File: src/rtl/cpu_pkg.sv
// Shared encodings for the CPU control FSM: states, instruction fields, datapath selects.
// Branch states exist only when CPU_CTRL_BRANCH_EN is defined.
package cpu_pkg;

    typedef enum logic [4:0] {
        StRst    = 5'd0,
        StIf1    = 5'd1,
        StUpdpc  = 5'd2,
        StDecode = 5'd3,
        StWrImm  = 5'd4,
        StGetA   = 5'd5,
        StGetB   = 5'd6,
        StAlu    = 5'd7,
        StWrC    = 5'd8,
        StAluS   = 5'd9,
        StAddr   = 5'd10,
        StLatch  = 5'd11,
        StMemRd  = 5'd12,
        StPassB  = 5'd13,
        StMemWr  = 5'd14,
        StHalt   = 5'd15
`ifdef CPU_CTRL_BRANCH_EN
        ,
        StBr     = 5'd16,
        StLink   = 5'd17,
        StBrr    = 5'd18
`endif
    } state_e;

    typedef enum logic [1:0] {
        NselRn = 2'd0,
        NselRm = 2'd1,
        NselRd = 2'd2
    } nsel_e;

    typedef enum logic [1:0] {
        VselC      = 2'd0,
        VselSximm8 = 2'd1,
        VselPc     = 2'd2,
        VselMdata  = 2'd3
    } vsel_e;

    typedef enum logic [1:0] {
        PcselReset = 2'd0,
        PcselInc   = 2'd1,
        PcselRel   = 2'd2,
        PcselReg   = 2'd3
    } pcsel_e;

    typedef enum logic [1:0] {
        MemNone  = 2'd0,
        MemRead  = 2'd1,
        MemWrite = 2'd2
    } mem_cmd_e;

    localparam logic [2:0] OpcB    = 3'b001;
    localparam logic [2:0] OpcBl   = 3'b010;
    localparam logic [2:0] OpcLdr  = 3'b011;
    localparam logic [2:0] OpcStr  = 3'b100;
    localparam logic [2:0] OpcAlu  = 3'b101;
    localparam logic [2:0] OpcMov  = 3'b110;
    localparam logic [2:0] OpcHalt = 3'b111;

    localparam logic [1:0] OpMovReg = 2'b00;
    localparam logic [1:0] OpMovImm = 2'b10;
    localparam logic [1:0] OpAdd    = 2'b00;
    localparam logic [1:0] OpCmp    = 2'b01;
    localparam logic [1:0] OpAnd    = 2'b10;
    localparam logic [1:0] OpMvn    = 2'b11;
    localparam logic [1:0] OpBx     = 2'b00;
    localparam logic [1:0] OpBl     = 2'b11;

    localparam logic [2:0] CondAl = 3'b000;
    localparam logic [2:0] CondEq = 3'b001;
    localparam logic [2:0] CondNe = 3'b010;
    localparam logic [2:0] CondLt = 3'b011;
    localparam logic [2:0] CondLe = 3'b100;

    typedef struct packed {
        nsel_e    nsel;
        vsel_e    vsel;
        logic     loada;
        logic     loadb;
        logic     write;
        logic     asel;
        logic     bsel;
        logic     loads;
        logic     loadc;
        logic     loadpc;
        pcsel_e   pcsel;
        logic     load_addr;
        logic     msel;
        mem_cmd_e mem_cmd;
        logic     halted;
    } ctrl_t;

    localparam ctrl_t CtrlIdle = '{
        nsel: NselRn, vsel: VselC, loada: 1'b0, loadb: 1'b0, write: 1'b0, asel: 1'b0,
        bsel: 1'b0, loads: 1'b0, loadc: 1'b0, loadpc: 1'b0, pcsel: PcselReset,
        load_addr: 1'b0, msel: 1'b0, mem_cmd: MemNone, halted: 1'b0
    };

    localparam ctrl_t CtrlReset = '{
        nsel: NselRn, vsel: VselC, loada: 1'b0, loadb: 1'b0, write: 1'b0, asel: 1'b0,
        bsel: 1'b0, loads: 1'b0, loadc: 1'b0, loadpc: 1'b1, pcsel: PcselReset,
        load_addr: 1'b0, msel: 1'b0, mem_cmd: MemNone, halted: 1'b0
    };

    // Moore control word for a state; GET_B and ALU vary with the instruction in the IR.
    function automatic ctrl_t ctrl_for_state(input state_e s, input logic [2:0] opcode,
                                             input logic [1:0] op);
        ctrl_t c;
        c = CtrlIdle;
        case (s)
            StRst:    begin c.loadpc = 1'b1; c.pcsel = PcselReset; end
            StIf1:    c.mem_cmd = MemRead;
            StUpdpc:  begin c.loadpc = 1'b1; c.pcsel = PcselInc; end
            StWrImm:  begin c.nsel = NselRn; c.vsel = VselSximm8; c.write = 1'b1; end
            StGetA:   begin c.nsel = NselRn; c.loada = 1'b1; end
            StGetB:   begin
                c.nsel  = (opcode == OpcStr || opcode == OpcBl) ? NselRd : NselRm;
                c.loadb = 1'b1;
            end
            StAlu:    begin
                c.asel  = (opcode == OpcMov) || (opcode == OpcAlu && op == OpMvn);
                c.loadc = 1'b1;
            end
            StWrC:    begin c.nsel = NselRd; c.vsel = VselC; c.write = 1'b1; end
            StAluS:   c.loads = 1'b1;
            StAddr:   begin c.bsel = 1'b1; c.loadc = 1'b1; end
            StLatch:  c.load_addr = 1'b1;
            StMemRd:  begin
                c.msel = 1'b1; c.mem_cmd = MemRead; c.nsel = NselRd; c.vsel = VselMdata;
            end
            StPassB:  begin c.asel = 1'b1; c.loadc = 1'b1; end
            StMemWr:  begin c.msel = 1'b1; c.mem_cmd = MemWrite; end
            StHalt:   c.halted = 1'b1;
`ifdef CPU_CTRL_BRANCH_EN
            StBr:     begin c.loadpc = 1'b1; c.pcsel = PcselRel; end
            StLink:   begin c.nsel = NselRn; c.vsel = VselPc; c.write = 1'b1; end
            StBrr:    begin c.loadpc = 1'b1; c.pcsel = PcselReg; end
`endif
            default:  ;
        endcase
        return c;
    endfunction

endpackage

File: src/rtl/cpu_ctrl_fsm_if.sv
// Instruction/status inputs and datapath/memory controls between the CPU controller and datapath.
interface cpu_ctrl_fsm_if;
    import cpu_pkg::*;

    logic [2:0] opcode;
    logic [1:0] op;
    logic [2:0] cond;
    logic [2:0] status;
    logic       mem_ready;

    logic [1:0] nsel;
    logic [1:0] vsel;
    logic       loada;
    logic       loadb;
    logic       write;
    logic       asel;
    logic       bsel;
    logic       loads;
    logic       loadc;
    logic       loadir;
    logic       loadpc;
    logic [1:0] pcsel;
    logic       load_addr;
    logic       msel;
    logic [1:0] mem_cmd;
    logic       halted;
    logic       fault;
    logic [4:0] state;

    modport master (
        input  opcode, op, cond, status, mem_ready,
        output nsel, vsel, loada, loadb, write, asel, bsel, loads, loadc,
        output loadir, loadpc, pcsel, load_addr, msel, mem_cmd, halted, fault, state
    );

    modport slave (
        output opcode, op, cond, status, mem_ready,
        input  nsel, vsel, loada, loadb, write, asel, bsel, loads, loadc,
        input  loadir, loadpc, pcsel, load_addr, msel, mem_cmd, halted, fault, state
    );

endinterface

File: src/rtl/cpu_cond_eval.sv
// Branch condition evaluation from the {N,V,Z} status register.
module cpu_cond_eval
    import cpu_pkg::*;
(
    input  logic [2:0] i_cond,
    input  logic [2:0] i_status,
    output logic       o_taken
);

    logic w_n;
    logic w_v;
    logic w_z;
    logic w_lt;

    assign w_n  = i_status[2];
    assign w_v  = i_status[1];
    assign w_z  = i_status[0];
    assign w_lt = w_n ^ w_v;

    always_comb begin
        o_taken = 1'b0;
        case (i_cond)
            CondAl:  o_taken = 1'b1;
            CondEq:  o_taken = w_z;
            CondNe:  o_taken = ~w_z;
            CondLt:  o_taken = w_lt;
            CondLe:  o_taken = w_lt | w_z;
            default: o_taken = 1'b0;
        endcase
    end

endmodule

File: src/rtl/cpu_ctrl_fsm.sv
// Multi-cycle CPU controller: fetch/decode/execute sequencing with memory wait timeout.
// Branch support (B, BL, BX) is built only when CPU_CTRL_BRANCH_EN is defined.
module cpu_ctrl_fsm
    import cpu_pkg::*;
#(
    parameter int unsigned MEM_WAIT_MAX = 15
) (
    input logic            clk,
    input logic            reset,
    cpu_ctrl_fsm_if.master io_bus
);

    if (MEM_WAIT_MAX == 0 || MEM_WAIT_MAX > 255) begin : g_bad_param
        $error("MEM_WAIT_MAX must be in 1..255");
    end

    localparam logic [7:0] WaitLast = 8'(MEM_WAIT_MAX - 1);

    state_e     r_state;
    state_e     w_next_state;
    ctrl_t      r_ctrl;
    logic [7:0] r_wait_cnt;
    logic       r_fault;
    logic       w_mem_state;
    logic       w_stall;
    logic       w_wait_hit;
    logic       w_cond_true;

    cpu_cond_eval u_cond_eval (
        .i_cond   (io_bus.cond),
        .i_status (io_bus.status),
        .o_taken  (w_cond_true)
    );

`ifndef CPU_CTRL_BRANCH_EN
    logic w_unused_cond;
    assign w_unused_cond = w_cond_true;
`endif

    assign w_mem_state = (r_state == StIf1) || (r_state == StMemRd) || (r_state == StMemWr);
    assign w_stall     = w_mem_state && !io_bus.mem_ready;
    assign w_wait_hit  = w_stall && (r_wait_cnt == WaitLast);

    always_comb begin
        w_next_state = r_state;
        case (r_state)
            StRst:    w_next_state = StIf1;
            StIf1:    if (io_bus.mem_ready) w_next_state = StUpdpc;
            StUpdpc:  w_next_state = StDecode;
            StDecode: begin
                case (io_bus.opcode)
                    OpcMov: begin
                        if (io_bus.op == OpMovImm)      w_next_state = StWrImm;
                        else if (io_bus.op == OpMovReg) w_next_state = StGetB;
                        else                            w_next_state = StIf1;
                    end
                    OpcAlu:         w_next_state = (io_bus.op == OpMvn) ? StGetB : StGetA;
                    OpcLdr, OpcStr: w_next_state = StGetA;
                    OpcHalt:        w_next_state = StHalt;
`ifdef CPU_CTRL_BRANCH_EN
                    OpcB:           w_next_state = w_cond_true ? StBr : StIf1;
                    OpcBl: begin
                        if (io_bus.op == OpBl)      w_next_state = StLink;
                        else if (io_bus.op == OpBx) w_next_state = StGetB;
                        else                        w_next_state = StIf1;
                    end
`endif
                    default:        w_next_state = StIf1;
                endcase
            end
            StWrImm:  w_next_state = StIf1;
            StGetA:   w_next_state = (io_bus.opcode == OpcLdr || io_bus.opcode == OpcStr)
                                     ? StAddr : StGetB;
            StGetB: begin
                if (io_bus.opcode == OpcStr || io_bus.opcode == OpcBl) begin
                    w_next_state = StPassB;
                end else if (io_bus.opcode == OpcAlu && io_bus.op == OpCmp) begin
                    w_next_state = StAluS;
                end else begin
                    w_next_state = StAlu;
                end
            end
            StAlu:    w_next_state = StWrC;
            StWrC:    w_next_state = StIf1;
            StAluS:   w_next_state = StIf1;
            StAddr:   w_next_state = StLatch;
            StLatch:  w_next_state = (io_bus.opcode == OpcStr) ? StGetB : StMemRd;
            StMemRd:  if (io_bus.mem_ready) w_next_state = StIf1;
`ifdef CPU_CTRL_BRANCH_EN
            StPassB:  w_next_state = (io_bus.opcode == OpcStr) ? StMemWr : StBrr;
            StBr:     w_next_state = StIf1;
            StLink:   w_next_state = StBr;
            StBrr:    w_next_state = StIf1;
`else
            StPassB:  w_next_state = StMemWr;
`endif
            StMemWr:  if (io_bus.mem_ready) w_next_state = StIf1;
            StHalt:   w_next_state = StHalt;
            default:  w_next_state = StRst;
        endcase
        // A memory timeout overrides whatever the state would otherwise do.
        if (w_wait_hit) w_next_state = StHalt;
    end

    // Control word is registered from the next state so it lines up with r_state.
    always_ff @(posedge clk or negedge reset) begin
        if (!reset) begin
            r_state    <= StRst;
            r_ctrl     <= CtrlReset;
            r_wait_cnt <= 8'd0;
            r_fault    <= 1'b0;
        end else begin
            r_state <= w_next_state;
            r_ctrl  <= ctrl_for_state(w_next_state, io_bus.opcode, io_bus.op);
            r_fault <= r_fault | w_wait_hit;
            if (w_next_state != r_state) begin
                r_wait_cnt <= 8'd0;
            end else if (w_stall) begin
                r_wait_cnt <= r_wait_cnt + 8'd1;
            end
        end
    end

    assign io_bus.nsel      = r_ctrl.nsel;
    assign io_bus.vsel      = r_ctrl.vsel;
    assign io_bus.loada     = r_ctrl.loada;
    assign io_bus.loadb     = r_ctrl.loadb;
    assign io_bus.write     = r_ctrl.write | ((r_state == StMemRd) & io_bus.mem_ready);
    assign io_bus.asel      = r_ctrl.asel;
    assign io_bus.bsel      = r_ctrl.bsel;
    assign io_bus.loads     = r_ctrl.loads;
    assign io_bus.loadc     = r_ctrl.loadc;
    assign io_bus.loadir    = (r_state == StIf1) & io_bus.mem_ready;
    assign io_bus.loadpc    = r_ctrl.loadpc;
    assign io_bus.pcsel     = r_ctrl.pcsel;
    assign io_bus.load_addr = r_ctrl.load_addr;
    assign io_bus.msel      = r_ctrl.msel;
    assign io_bus.mem_cmd   = r_ctrl.mem_cmd;
    assign io_bus.halted    = r_ctrl.halted;
    assign io_bus.fault     = r_fault;
    assign io_bus.state     = r_state;

endmodule

File: src/flat_wrapper.sv
// flat-port wrapper written by rule: the top's interface ports become plain ports
module cpu_ctrl_fsm_flat import cpu_pkg::*;
#(
    parameter int unsigned MEM_WAIT_MAX = 15
)
  (clk, reset, io_bus_opcode, io_bus_op, io_bus_cond, io_bus_status, io_bus_mem_ready, io_bus_nsel, io_bus_vsel, io_bus_loada, io_bus_loadb, io_bus_write, io_bus_asel, io_bus_bsel, io_bus_loads, io_bus_loadc, io_bus_loadir, io_bus_loadpc, io_bus_pcsel, io_bus_load_addr, io_bus_msel, io_bus_mem_cmd, io_bus_halted, io_bus_fault, io_bus_state);
  cpu_ctrl_fsm_if io_bus_i ();
  input logic clk;
  input logic reset;
  input wire logic [$bits(io_bus_i.opcode)-1:0] io_bus_opcode;
  input wire logic [$bits(io_bus_i.op)-1:0] io_bus_op;
  input wire logic [$bits(io_bus_i.cond)-1:0] io_bus_cond;
  input wire logic [$bits(io_bus_i.status)-1:0] io_bus_status;
  input wire logic [$bits(io_bus_i.mem_ready)-1:0] io_bus_mem_ready;
  output wire logic [$bits(io_bus_i.nsel)-1:0] io_bus_nsel;
  output wire logic [$bits(io_bus_i.vsel)-1:0] io_bus_vsel;
  output wire logic [$bits(io_bus_i.loada)-1:0] io_bus_loada;
  output wire logic [$bits(io_bus_i.loadb)-1:0] io_bus_loadb;
  output wire logic [$bits(io_bus_i.write)-1:0] io_bus_write;
  output wire logic [$bits(io_bus_i.asel)-1:0] io_bus_asel;
  output wire logic [$bits(io_bus_i.bsel)-1:0] io_bus_bsel;
  output wire logic [$bits(io_bus_i.loads)-1:0] io_bus_loads;
  output wire logic [$bits(io_bus_i.loadc)-1:0] io_bus_loadc;
  output wire logic [$bits(io_bus_i.loadir)-1:0] io_bus_loadir;
  output wire logic [$bits(io_bus_i.loadpc)-1:0] io_bus_loadpc;
  output wire logic [$bits(io_bus_i.pcsel)-1:0] io_bus_pcsel;
  output wire logic [$bits(io_bus_i.load_addr)-1:0] io_bus_load_addr;
  output wire logic [$bits(io_bus_i.msel)-1:0] io_bus_msel;
  output wire logic [$bits(io_bus_i.mem_cmd)-1:0] io_bus_mem_cmd;
  output wire logic [$bits(io_bus_i.halted)-1:0] io_bus_halted;
  output wire logic [$bits(io_bus_i.fault)-1:0] io_bus_fault;
  output wire logic [$bits(io_bus_i.state)-1:0] io_bus_state;
  assign io_bus_i.opcode = io_bus_opcode;
  assign io_bus_i.op = io_bus_op;
  assign io_bus_i.cond = io_bus_cond;
  assign io_bus_i.status = io_bus_status;
  assign io_bus_i.mem_ready = io_bus_mem_ready;
  assign io_bus_nsel = io_bus_i.nsel;
  assign io_bus_vsel = io_bus_i.vsel;
  assign io_bus_loada = io_bus_i.loada;
  assign io_bus_loadb = io_bus_i.loadb;
  assign io_bus_write = io_bus_i.write;
  assign io_bus_asel = io_bus_i.asel;
  assign io_bus_bsel = io_bus_i.bsel;
  assign io_bus_loads = io_bus_i.loads;
  assign io_bus_loadc = io_bus_i.loadc;
  assign io_bus_loadir = io_bus_i.loadir;
  assign io_bus_loadpc = io_bus_i.loadpc;
  assign io_bus_pcsel = io_bus_i.pcsel;
  assign io_bus_load_addr = io_bus_i.load_addr;
  assign io_bus_msel = io_bus_i.msel;
  assign io_bus_mem_cmd = io_bus_i.mem_cmd;
  assign io_bus_halted = io_bus_i.halted;
  assign io_bus_fault = io_bus_i.fault;
  assign io_bus_state = io_bus_i.state;
  cpu_ctrl_fsm #(.MEM_WAIT_MAX(MEM_WAIT_MAX)) u_core (.clk(clk), .reset(reset), .io_bus(io_bus_i));
endmodule
File: config.mk
export PLATFORM = asap7
export DESIGN_NAME = cpu_ctrl_fsm_flat
export DESIGN_NICKNAME = d
export VERILOG_FILES = /design/src/rtl/cpu_pkg.sv /design/src/rtl/cpu_ctrl_fsm_if.sv /design/src/rtl/cpu_cond_eval.sv /design/src/rtl/cpu_ctrl_fsm.sv /design/src/flat_wrapper.sv
export SDC_FILE = /design/constraint.sdc
export NUM_CORES = 1
export LEC_CHECK = 0
export ABC_AREA = 1
export CAP_MARGIN = 0
export CORE_MARGIN = 1
export CORE_UTILIZATION = 45
export CORNER = TC
export DETAILED_ROUTE_END_ITERATION = 10
export DONT_BUFFER_PORTS = 1
export GPL_TIMING_DRIVEN = 0
export PLACE_DENSITY_LB_ADDON = 0.12
export SYNTH_ARGS = -nofsm -noshare
export SYNTH_HDL_FRONTEND = slang
export SYNTH_SLANG_ARGS = --single-unit
File: constraint.sdc
# times in ps, capacitances in fF
create_clock -name clk -period 400 [get_ports clk]
set_input_delay 20 -clock clk [delete_from_list [all_inputs] [get_ports clk]]
set_output_delay 20 -clock clk [all_outputs]
set_load 0.5 [all_outputs]
==> results.md, run 1 <==
- Post-Syn Instances: 273
- DR vias: 2129
- Maximum vdd ir drop: between 4 and 5 mV
- Total Routing Usage GR: 6.43%
- Vias in the first global route: 2103
- Cell Area, Synth: roughly 36 um2
- First-pass GRT wire length: 989 um
- Nets@finish: 333
- Syn. warnings: 1
- Routability cong.: 0.536
- Crit path time final: 373 ps
- # IOs: 40
- CTS clk-pin slew, worst paths: 30 ps
- Max_cap viols: 0
- Fin. Hold Viols: 2
- Die area: 121 um2
- Register area share after synthesis: 32.3%
- Tightest Hold Check Type: primary input to asynchronous set/reset pin
- Reg-to-reg startpoint: u_core.io_bus.state[0]$_DFF_PN0_
- Num CTS Buffers: 5
- I/O Buffers: 0
- Site row count: 32
- Critical R2R Capture: u_core.r_wait_cnt[7]$_DFFE_PN0P_
- Crit. Startpoint: u_core.io_bus.state[0]$_DFF_PN0_
- CP endpoint: u_core.r_wait_cnt[7]$_DFFE_PN0P_
- LEAKAGE: roughly 28 nW
- R2R depth: 12
- Synthesis-to-finish area growth: 12.7%
- Fin Setup TNS: 0 ps
- R2r setup slk: 27 ps
- Core ar.: 77.0 um2
- Gr ovfl total: 0
- CTS tree: done
- Largest net degree at the start of global routing: 32
- Yosys reg bits: 31
- Post-DP HPWL: 489 um
- Fmax: 2680 MHz
- Dpl ws: 28.1 ps
- DRC viols: 0
- CTS Sinks: 31
- Worst-path fanout max: 9
- Failing checks: negative hold slack
- Starting Density: 47.2%
- Setup ws final: 26.6 ps
- Status: complete, but fails checks
- CTS root buf: BUFx2
- Initial DRC Count: 11
- Die W: between 10 and 15 um
- Routed Antenna Nets: 0
- Cell Chain, Critical Path: BUFx12f, INVx8, NAND2x2, INVx3, NAND2x2, OAI21x1, NAND2x2, NAND3x2, XOR2x1, OAI21x1, BUFx12f, NOR3x2
- Final slew viol count: 0
- Most frequent cells in the layout: INVx1 (46), NOR2x1 (41), NAND2x1 (37)
- Power Density: 13500 nW/um2
- ANT cells: 0
- Syn_area_per_cell: 0.133 um2
- Worst-margin pin slew: 146 ps
- Crit share post-route: between 90 and 100%
- Startpoint types: flip-flop
- Crit-path leading delay family: simple AND/OR/NAND/NOR gates
- Routed len/inst: about 1.6 um
- Critical path data required time: 432 ps
- CTS Buffer Depth: 2
- Slew headroom: 54.5%
- Non-Filler Instances: 384
- Setup violators final: 0
- Arr. time, crit path: between 400 and 500 ps
- RSZ-0062 raised after global routing: no
- Post-CTS sizing: 0
- Clock skew: 3.70 ps
- WHS: -1.55 ps
- CTS H-tree depth: 2
- CP max stage cell: DFFASRHQNx1
- Share of cells above drive strength 1: roughly a quarter
- Cell mode on critical path: NAND2x2
- Worst path max stage delay: 73 ps
- Placed cells: 368
- Buf/Inv on CP: 4
- Total Wirelength: 596 um
- Levels on crit path: 12
- Clk Latency, worst-skew pair: 51 ps
- Routed vias/inst: 5.54
- Commonest non-fill, non-tap cell in the layout: INVx1
- Synth cell types: 38
- Die Height: 11.0 um
- Critical path class: flip-flop to flip-flop
- Pre-Repair DR Iteration Count: 2
- Crit path capture type: flip-flop
## cell usage after synthesis
library cell | count | area (um2)
OR3x1 | 1 | 0.0875
MAJx2 | 1 | 0.131
BUFx2 | 9 | 0.656
INVx3 | 3 | 0.219
NOR3x1 | 3 | 0.481
NOR2x2 | 5 | 0.729
NAND3x2 | 3 | 0.875
BUFx6f | 2 | 0.292
AOI21x1 | 11 | 1.28
NAND3x1 | 7 | 1.12
TIEHIx1 | 1 | 0.0437
DFFASRHQNx1 | 31 | 11.8
AO32x1 | 1 | 0.117
XOR2x2 | 3 | 0.481
AND3x1 | 2 | 0.175
AND2x2 | 7 | 0.612
AO21x1 | 4 | 0.350
INVx8 | 1 | 0.146
NOR3x2 | 8 | 2.33
AOI211x1 | 1 | 0.175
AND4x1 | 2 | 0.204
INVx6 | 1 | 0.117
BUFx4f | 2 | 0.233
NOR2x1 | 41 | 3.59
INVx4 | 1 | 0.0875
TIELOx1 | 1 | 0.0437
OAI22x1 | 1 | 0.146
NAND2x2 | 5 | 0.729
NAND2x1 | 37 | 3.24
OR4x1 | 2 | 0.204
XOR2x1 | 1 | 0.175
OAI21x1 | 14 | 1.63
INVx1 | 46 | 2.01
AOI22x1 | 3 | 0.437
XNOR2x2 | 3 | 0.481
BUFx12f | 2 | 0.525
INVx2 | 6 | 0.350
BUFx3 | 1 | 0.0875
## layout make-up
cell class	instances	area [um2]
fill	469	36.0
multi-input combinational	166	19.8
sequential	31	11.8
inverter	58	2.93
tap	64	1.87
buffer	16	1.79
tie	33	1.44
clock buffer	7	0.744
timing repair buffer	8	0.583
clock inverter	1	0.0729
## layer usage
metal	GRT usage, %	vias up	wire length (um)
M7	0	-	0
M6	0	0	0
M5	2.26	0	23
M4	1.72	25	33
M3	13.7	76	306
M2	13.5	1163	232
M1	-	865	-
## state kept, by name (all words and copies together) (netlist names), 2 cells and up
register	cells
u_core.io_bus.nsel	2
u_core.r_wait_cnt	8
u_core.io_bus.state	4
u_core.io_bus.mem_cmd	2
u_core.io_bus.vsel	2
## report_power, final
group          leakage [nW]  switching [mW]  internal, mW
logic                  22.1           0.269         0.123
clock network         0.964          0.0322        0.0325
registers              4.59         0.00792        0.0903
## cells by family after synthesis
| kind of cell | after synthesis | synth area share, % |
|---|---|---|
| buf+inv | 74 | 13.0 |
| compound gates | 35 | 11.4 |
| fa+ha+maj | 1 | 0.361 |
| xor+xnor | 7 | 3.13 |
| simple gates | 123 | 39.6 |
| flops | 31 | 32.3 |
| other cells | 2 | 0.241 |
## repair_timing
item,CTS,global route
setup buffers,0,0
endpoints found under the hold margin,38,2
hold buffers,7,1
## stage by stage
step | util, % | power (mW) | area (um2) | hold WS, ps
6_report | 53.2 | 0.555 | 41.0 | -1.55
3_3_place_gp | 51.4 | 0.491 | 39.6 | -4.79
4_1_cts | 53.1 | 0.561 | 40.9 | 0.0478
3_5_place_dp | 51.4 | 0.493 | 39.6 | -4.91
2_1_floorplan | - | 0.460 | 37.7 | -6.67
5_1_grt | 53.2 | 0.581 | 41.0 | 2.13
## how the worst min path moves through the flow
stage,slack [ps],endpoint,start
after global routing,2,u_core.io_bus.nsel[0]$_DFF_PN0_,io_bus_opcode[2]
after global placement,-5,u_core.io_bus.loadpc$_DFF_PN1_,reset
final,-2,u_core.io_bus.load_addr$_DFF_PN0_,reset
after CTS,0.05,u_core.io_bus.loadc$_DFF_PN0_,io_bus_opcode[0]
after detailed placement,-5,u_core.io_bus.loadpc$_DFF_PN1_,reset
after floorplan,-7,u_core.io_bus.loadpc$_DFF_PN1_,reset
(Power assumes the default switching activity.)
==> inputs of run 2 (changes only) <==
Settings changed: CORE_UTILIZATION 45 to 29.
==> run 2 against run 1 <==
- the run now ends clean
- sequential share of layout area down 0.41 points
- total power up 1.8%
- non-clock buffer count down 1
- worst setup slack better by 6.1 ps
- die area up 44%
- maximum frequency up 1.7%
- cell count up 4.4%
- via count down 1.7%
- sequential power about the same
- wire length up 8.7%
- critical path type unchanged
- critical endpoint unchanged
- largest power group unchanged
==> results.md, run 2 (same netlist as run 1, synthesis figures left out) <==
- Dpl ws: 29.4 ps (+1.35 ps)
- Cell mode on critical path: NAND2x2
- # IOs: 40 (unchanged)
- Commonest non-fill, non-tap cell in the layout: INVx1
- Comb power frac: 69.3% (-1.4 points)
- Site row count: 41 (+28%)
- Die W: 13.2 um (+20%)
- Die Height: 13.2 um (+20%)
- Gr ovfl total: 0 (unchanged)
- Maximum vdd ir drop: 5.90 mV (+21%)
- Seq. cell area: 11.8 um2 (unchanged)
- Setup bufs post-CTS: 0 (unchanged)
- Largest net degree at the start of global routing: 32 (unchanged)
- LEAKAGE: 27.9 nW (+0.68%)
- Nets@finish: 332 (-0.30%)
- Post-CTS sizing: 0 (unchanged)
- Arr. time, crit path: 404 ps (-2 ps)
- Wl on M2: 297 um (+28%)
- Routed len/inst: 1.62 um (+4.1%)
- Pre-Repair DR Iteration Count: 4 (+2)
- CP endpoint: u_core.r_wait_cnt[7]$_DFFE_PN0P_
- CTS root buf: BUFx4
- Critical R2R Capture: u_core.r_wait_cnt[7]$_DFFE_PN0P_
- Clk pwr share: 13.2% (+1.5 points)
- I/O Buffers: 0 (unchanged)
- CTS Sinks: 31 (unchanged)
- Clk Latency, worst-skew pair: 55 ps (+4 ps)
- R2R depth: 12 (unchanged)
- M3 wire len: 298 um (-2.6%)
- Setup ws final: 32.6 ps (+6.07 ps)
- Worst path max stage delay: 69 ps (-4 ps)
- Share of cells above drive strength 1: 24.5% (-0.24 points)
- Vias in the first global route: 2020 (-3.9%)
- Core ar.: 123 um2 (+60%)
- Tightest Hold Check Type: primary input to asynchronous set/reset pin
- Routed Antenna Nets: 0 (unchanged)
- Multi-input logic area: 19.8 um2 (unchanged)
- Crit share post-route: 91.8% (-1.5 points)
- CTS Hold Buffers Added: 7 (unchanged)
- Switching Share: 54.7% (-0.99 points)
- Register share of total power: 17.4% (-0.3 points)
- Max_cap viols: 0 (unchanged)
- Total Wirelength: 648 um (+8.7%)
- Worst-path fanout max: 9 (unchanged)
- Startpoint types: flip-flop
- Starting Density: 29.5% (-18 points)
- Initial DRC Count: 32 (+21)
- Levels on crit path: 12 (unchanged)
- Cell Int Power: 0.256 mW (+4.1%)
- Power Density: 13600 nW/um2 (+0.34%)
- Fin. Hold Viols: 0 (-2)
- Fmax: 2720 MHz (+1.7%)
- Final slew viol count: 0 (unchanged)
- Fin Setup TNS: 0 ps (unchanged)
- Largest register FFs: 8 (unchanged)
- Crit path capture type: flip-flop
- Top routing layer used: M5
- Most frequent cells in the layout: INVx1 (46), NOR2x1 (41), NAND2x1 (37)
- Crit path time final: 367 ps (-6.07 ps)
- Slew headroom: 56.8% (+2.3 points)
- Final core occ: 33.8% (-19 points)
- Routability cong.: 0.522 (-2.5%)
- Setup violators final: 0 (unchanged)
- CTS clk-pin slew, worst paths: 20 ps (-10 ps)
- ANT cells: 0 (unchanged)
- Crit-path leading delay family: simple AND/OR/NAND/NOR gates
- Total Routing Usage GR: 4.96% (-1.5 points)
- Post-DP HPWL: 526 um (+7.6%)
- First-pass GRT wire length: 1080 um (+9.4%)
- Psw: 0.309 mW (about the same)
- Critical path class: flip-flop to flip-flop
- Crit. Startpoint: u_core.io_bus.state[0]$_DFF_PN0_
- CP max stage cell: DFFASRHQNx1
- Num CTS Buffers: 5 (unchanged)
- Clock skew: 2.95 ps (-0.749 ps)
- Status: completed
- Fill cells: 634 (+35%)
- Critical path data required time: 436 ps (+4 ps)
- Largest reg by FF count: u_core.r_wait_cnt
- Die area: 174 um2 (+44%)
- Reg-to-reg startpoint: u_core.io_bus.state[0]$_DFF_PN0_
- DRC viols: 0 (unchanged)
- R2r setup slk: 33 ps (+6 ps)
- DR vias: 2092 (-1.7%)
- DR WL M4: 31 um (-6.1%)
- RSZ-0062 raised after global routing: no
- Cell Chain, Critical Path: BUFx12f, INVx8, NAND2x2, INVx3, NAND2x2, OAI21x1, NAND2x2, NAND3x2, XOR2x1, OAI21x1, BUFx12f, NOR3x2
- CTS H-tree depth: 2 (unchanged)
- Routed vias/inst: 5.22 (-5.9%)
- CTS tree: done
- CTS Buffer Depth: 2 (unchanged)
- Worst-margin pin slew: 138 ps (-7.20 ps)
- Buf/Inv on CP: 4 (unchanged)
- Total Power: 0.565 mW (+1.8%)
- Synthesis-to-finish area growth: 14.4%
==> run 2: routing by layer <==
| layer | track usage (%) | vias to the layer above |
|---|---|---|
| M7 | 0 | - |
| M6 | 0 | 0 |
| M5 | 1.71 | 0 |
| M4 | 1.74 | 20 |
| M3 | 8.93 | 58 |
| M2 | 12.1 | 1153 |
| M1 | - | 861 |
==> run 2: power groups by stage <==
stage | logic, mW | clock network, mW | registers, mW
after global routing | 0.417 | 0.0799 | 0.0995
after detailed placement | 0.396 | 0 | 0.101
final | 0.392 | 0.0748 | 0.0985
after CTS | 0.399 | 0.0770 | 0.0987
after floorplan | 0.360 | 0 | 0.0999
after global placement | 0.395 | 0 | 0.100
==> run 2: worst register-to-register path, stage by stage, from the launching register on <==
cell and delay (ps):
DFFASRHQNx1 69, BUFx12f 28, INVx8 15, NAND2x2 13, INVx3 11, NAND2x2 12
OAI21x1 30, NAND2x2 27, NAND3x2 41, XOR2x1 34, OAI21x1 20, BUFx12f 27
NOR3x2 21
==> run 2: layout make-up <==
| type | instances | area share [%] |
|---|---|---|
| multi-input combinational | 166 | 47.6 |
| sequential | 31 | 28.3 |
| inverter | 58 | 7.05 |
| tap | 82 | 5.75 |
| buffer | 16 | 4.31 |
| tie | 33 | 3.47 |
| clock buffer | 7 | 2.14 |
| timing repair buffer | 7 | 1.23 |
| clock inverter | 1 | 0.175 |
==> run 2: worst min path at each step <==
stage                           startpoint                               to  slack, ps  cells past startpoint
after floorplan                      reset   u_core.io_bus.loadpc$_DFF_PN1_         -7                      0
after global placement               reset  u_core.io_bus.vsel[0]$_DFF_PN0_       -0.3                      0
after detailed placement             reset    u_core.io_bus.loadb$_DFF_PN0_       -0.5                      0
after CTS                 io_bus_opcode[0]    u_core.io_bus.loadc$_DFF_PN0_        0.9                      4
after global routing      io_bus_opcode[0]    u_core.io_bus.loadc$_DFF_PN0_          3                      4
final                                reset    u_core.io_bus.loadb$_DFF_PN0_        0.9                      2
==> run 2: metrics by stage <==
step | area (um2) | hold slack [ps] | std cells
floorplan | 37.7 | -6.67 | 304
global placement | 40.1 | -0.307 | 386
detailed placement | 40.1 | -0.486 | 386
CTS | 41.6 | 0.913 | 401
global route | 41.6 | 2.50 | 401
finish | 41.6 | 0.868 | 401
==> inputs of run 3 (changes only) <==
Settings changed: CELL_PAD_IN_SITES_DETAIL_PLACEMENT from default to 1, CELL_PAD_IN_SITES_GLOBAL_PLACEMENT from default to 1, CORE_UTILIZATION 29 to 44.
==> run 3 against run 2 <==
- via count grew 4.9%
- sequential power is essentially flat
- utilization grew 17 points
- worst setup slack lost 8.2 ps
==> results.md, run 3 (same netlist as run 1, synthesis figures left out) <==
- Fin Setup TNS: 0 ps (unchanged)
- Total Routing Usage GR: 6.47% (+1.5 points)
- Power Density: 13500 nW/um2 (-0.58%)
- Final slew viol count: 0 (unchanged)
- Routing usage on M3: 11.9% (+2.9 points)
- Largest reg by FF count: u_core.r_wait_cnt
- Initial DRC Count: 36 (+13%)
- Non-Filler Instances: 387 (-3.5%)
- Worst-path fanout max: 9 (unchanged)
- Comb power frac: 70.6% (+1.3 points)
- Startpoint types: flip-flop
- Synthesis-to-finish area growth: 13.1%
- Die Height: 11.1 um (-16%)
- Crit path time final: 376 ps (+8.15 ps)
- Wl on M2: 268 um (-9.8%)
- Pre-Repair DR Iteration Count: 3 (-1)
- CTS tree: done
- Die area: 123 um2 (-29%)
- Largest net degree at the start of global routing: 29 (-9.4%)
- Setup ws final: 24.5 ps (-8.15 ps)
- CTS Buffer Depth: 2 (unchanged)
- Reg-to-reg startpoint: u_core.io_bus.state[0]$_DFF_PN0_
- CTS root buf: BUFx2
- Gr ovfl total: 0 (unchanged)
- Switching Share: 55.7% (+1.0 points)
- Routed vias/inst: 5.67 (+8.7%)
- DR vias: 2195 (+4.9%)
- RSZ-0062 raised after global routing: no
- M3 wire len: 271 um (-9.1%)
- CTS clk-pin slew, worst paths: 33 ps (+12 ps)
- Clock skew: 5.54 ps (+2.58 ps)
- I/O Buffers: 0 (unchanged)
- HP Start: io_bus_opcode[0]
- WHS: 2.54 ps (+1.67 ps)
- Nets@finish: 334 (+0.60%)
- Starting Density: 45.2% (+16 points)
- Tightest Hold Check Type: primary input to flip-flop
- Routed len/inst: 1.55 um (-4.1%)
- Commonest non-fill, non-tap cell in the layout: INVx1
- Cell Int Power: 0.246 mW (-3.9%)
- Crit. Startpoint: u_core.io_bus.state[0]$_DFF_PN0_
- LEAKAGE: 27.7 nW (-0.43%)
- Maximum vdd ir drop: 4.07 mV (-31%)
- Slew headroom: 58.9% (+2.1 points)
- Num CTS Buffers: 5 (unchanged)
- Setup violators final: 0 (unchanged)
- Psw: 0.309 mW (+0.12%)
- Fmax: 2660 MHz (-2.2%)
- GRT M4 Usage: 2.20% (+0.46 points)
- Core ar.: 80.4 um2 (-35%)
- Dpl ws: 30.0 ps (+0.548 ps)
- First-pass GRT wire length: 1000 um (-7.3%)
- Seq. cell area: 11.8 um2 (unchanged)
- # IOs: 40 (unchanged)
- DR WL M4: 38 um (+23%)
- Crit path capture type: flip-flop
- Routability cong.: 0.515 (-1.4%)
- Arr. time, crit path: 409 ps (+5 ps)
- Placed cells: 370 (-4.1%)
- Status: completed
- Largest register FFs: 8 (unchanged)
- Critical path class: flip-flop to flip-flop
- Total Wirelength: 600 um (-7.4%)
- Clk Latency, worst-skew pair: 52 ps (-3 ps)
- Share of cells above drive strength 1: 24.9% (+0.47 points)
- Clk pwr share: 11.7% (-1.5 points)
- Most frequent cells in the layout: INVx1 (46), NOR2x1 (41), NAND2x1 (37)
- Critical path data required time: 433 ps (-3 ps)
- Routed Antenna Nets: 0 (unchanged)
- ANT cells: 0 (unchanged)
- Die W: 11.1 um (-16%)
- Fin. Hold Viols: 0 (unchanged)
- Max_cap viols: 0 (unchanged)
- Vias in the first global route: 2112 (+4.6%)
- CTS H-tree depth: 2 (unchanged)
- Post-DP HPWL: 497 um (-5.5%)
- Multi-input logic area: 19.8 um2 (unchanged)
- Post-CTS sizing: 0 (unchanged)
- Busiest grt layer: M2
- DRC viols: 0 (unchanged)
- Fill cells: 578 (-8.8%)
- GR M2 Demand/Resource: 15.3% (+3.2 points)
- Site row count: 33 (-20%)
- Register share of total power: 17.7% (+0.3 points)
- Worst-margin pin slew: 132 ps (-6.71 ps)
- Total Power: 0.555 mW (-1.7%)
- CTS Sinks: 31 (unchanged)
- Crit share post-route: 93.9% (+2.0 points)
- Setup bufs post-CTS: 0 (unchanged)
==> run 3: cell types whose count changed in the layout (fill, tap and decap cells not counted) <==
cell | previous run | this run
BUFx4 | 5 | 0
BUFx2 | 16 | 23
==> run 3: final cells by class <==
class,count,area share [%]
clock buffers,7,1.81
clock inverters,1,0.177
tie cells,33,3.51
repair buffers,9,1.60
inverters,58,7.13
well taps,66,4.68
multi-input cells,166,48.1
plain buffers,16,4.36
flip-flops and latches,31,28.6
==> run 3: what timing repair did <==
item | CTS | global route
hold endpoints to repair | 38 | 0
hold buffers | 9 | 0
setup endpoints to repair | 0 | 0
==> run 3: power by group through the flow <==
stage / logic (mW) / clock network [mW] / registers [mW]
2_1_floorplan: 0.360 / 0 / 0.0999
3_3_place_gp: 0.390 / 0 / 0.100
3_5_place_dp: 0.392 / 0 / 0.101
4_1_cts: 0.396 / 0.0665 / 0.0984
5_1_grt: 0.412 / 0.0693 / 0.0991
6_report: 0.392 / 0.0649 / 0.0982
==> run 3: worst max-delay path, stage by stage (launching register included) <==
cell and delay [ps]:
DFFASRHQNx1 73, BUFx12f 27, INVx8 13, NAND2x2 13, INVx3 12, NAND2x2 12, OAI21x1 30, NAND2x2 27
NAND3x2 41, XOR2x1 33, OAI21x1 19, BUFx12f 27, NOR3x2 15
==> run 3: routing by layer <==
metal  vias to the layer above  share of wire, %
M1                         867                 -
M2                        1232                45
M5                           0               3.5
M7                           -                 0
M3                          76                45
M6                           0                 0
M4                          20               6.3
==> run 3: final timing paths <==
kind	to	slack (ps)	cells after the start
max in group asynchronous	u_core.io_bus.load_addr$_DFF_PN0_	313	4
worst max register to register	u_core.r_wait_cnt[7]$_DFFE_PN0P_	24	12
min in group asynchronous	u_core.r_wait_cnt[6]$_DFFE_PN0P_	11	3
worst min-delay path	u_core.io_bus.loadc$_DFF_PN0_	3	4
worst min register to register	u_core.io_bus.fault$_DFF_PN0_	54	1
worst max-delay path	u_core.r_wait_cnt[7]$_DFFE_PN0P_	24	12
==> run 3: metrics by stage <==
| stage | cell area, um2 | util, % |
|---|---|---|
| 3_3_place_gp | 39.6 | 49.3 |
| 3_5_place_dp | 39.6 | 49.3 |
| 2_1_floorplan | 37.7 | - |
| 6_report | 41.1 | 51.2 |
| 5_1_grt | 41.1 | 51.2 |
| 4_1_cts | 41.1 | 51.2 |
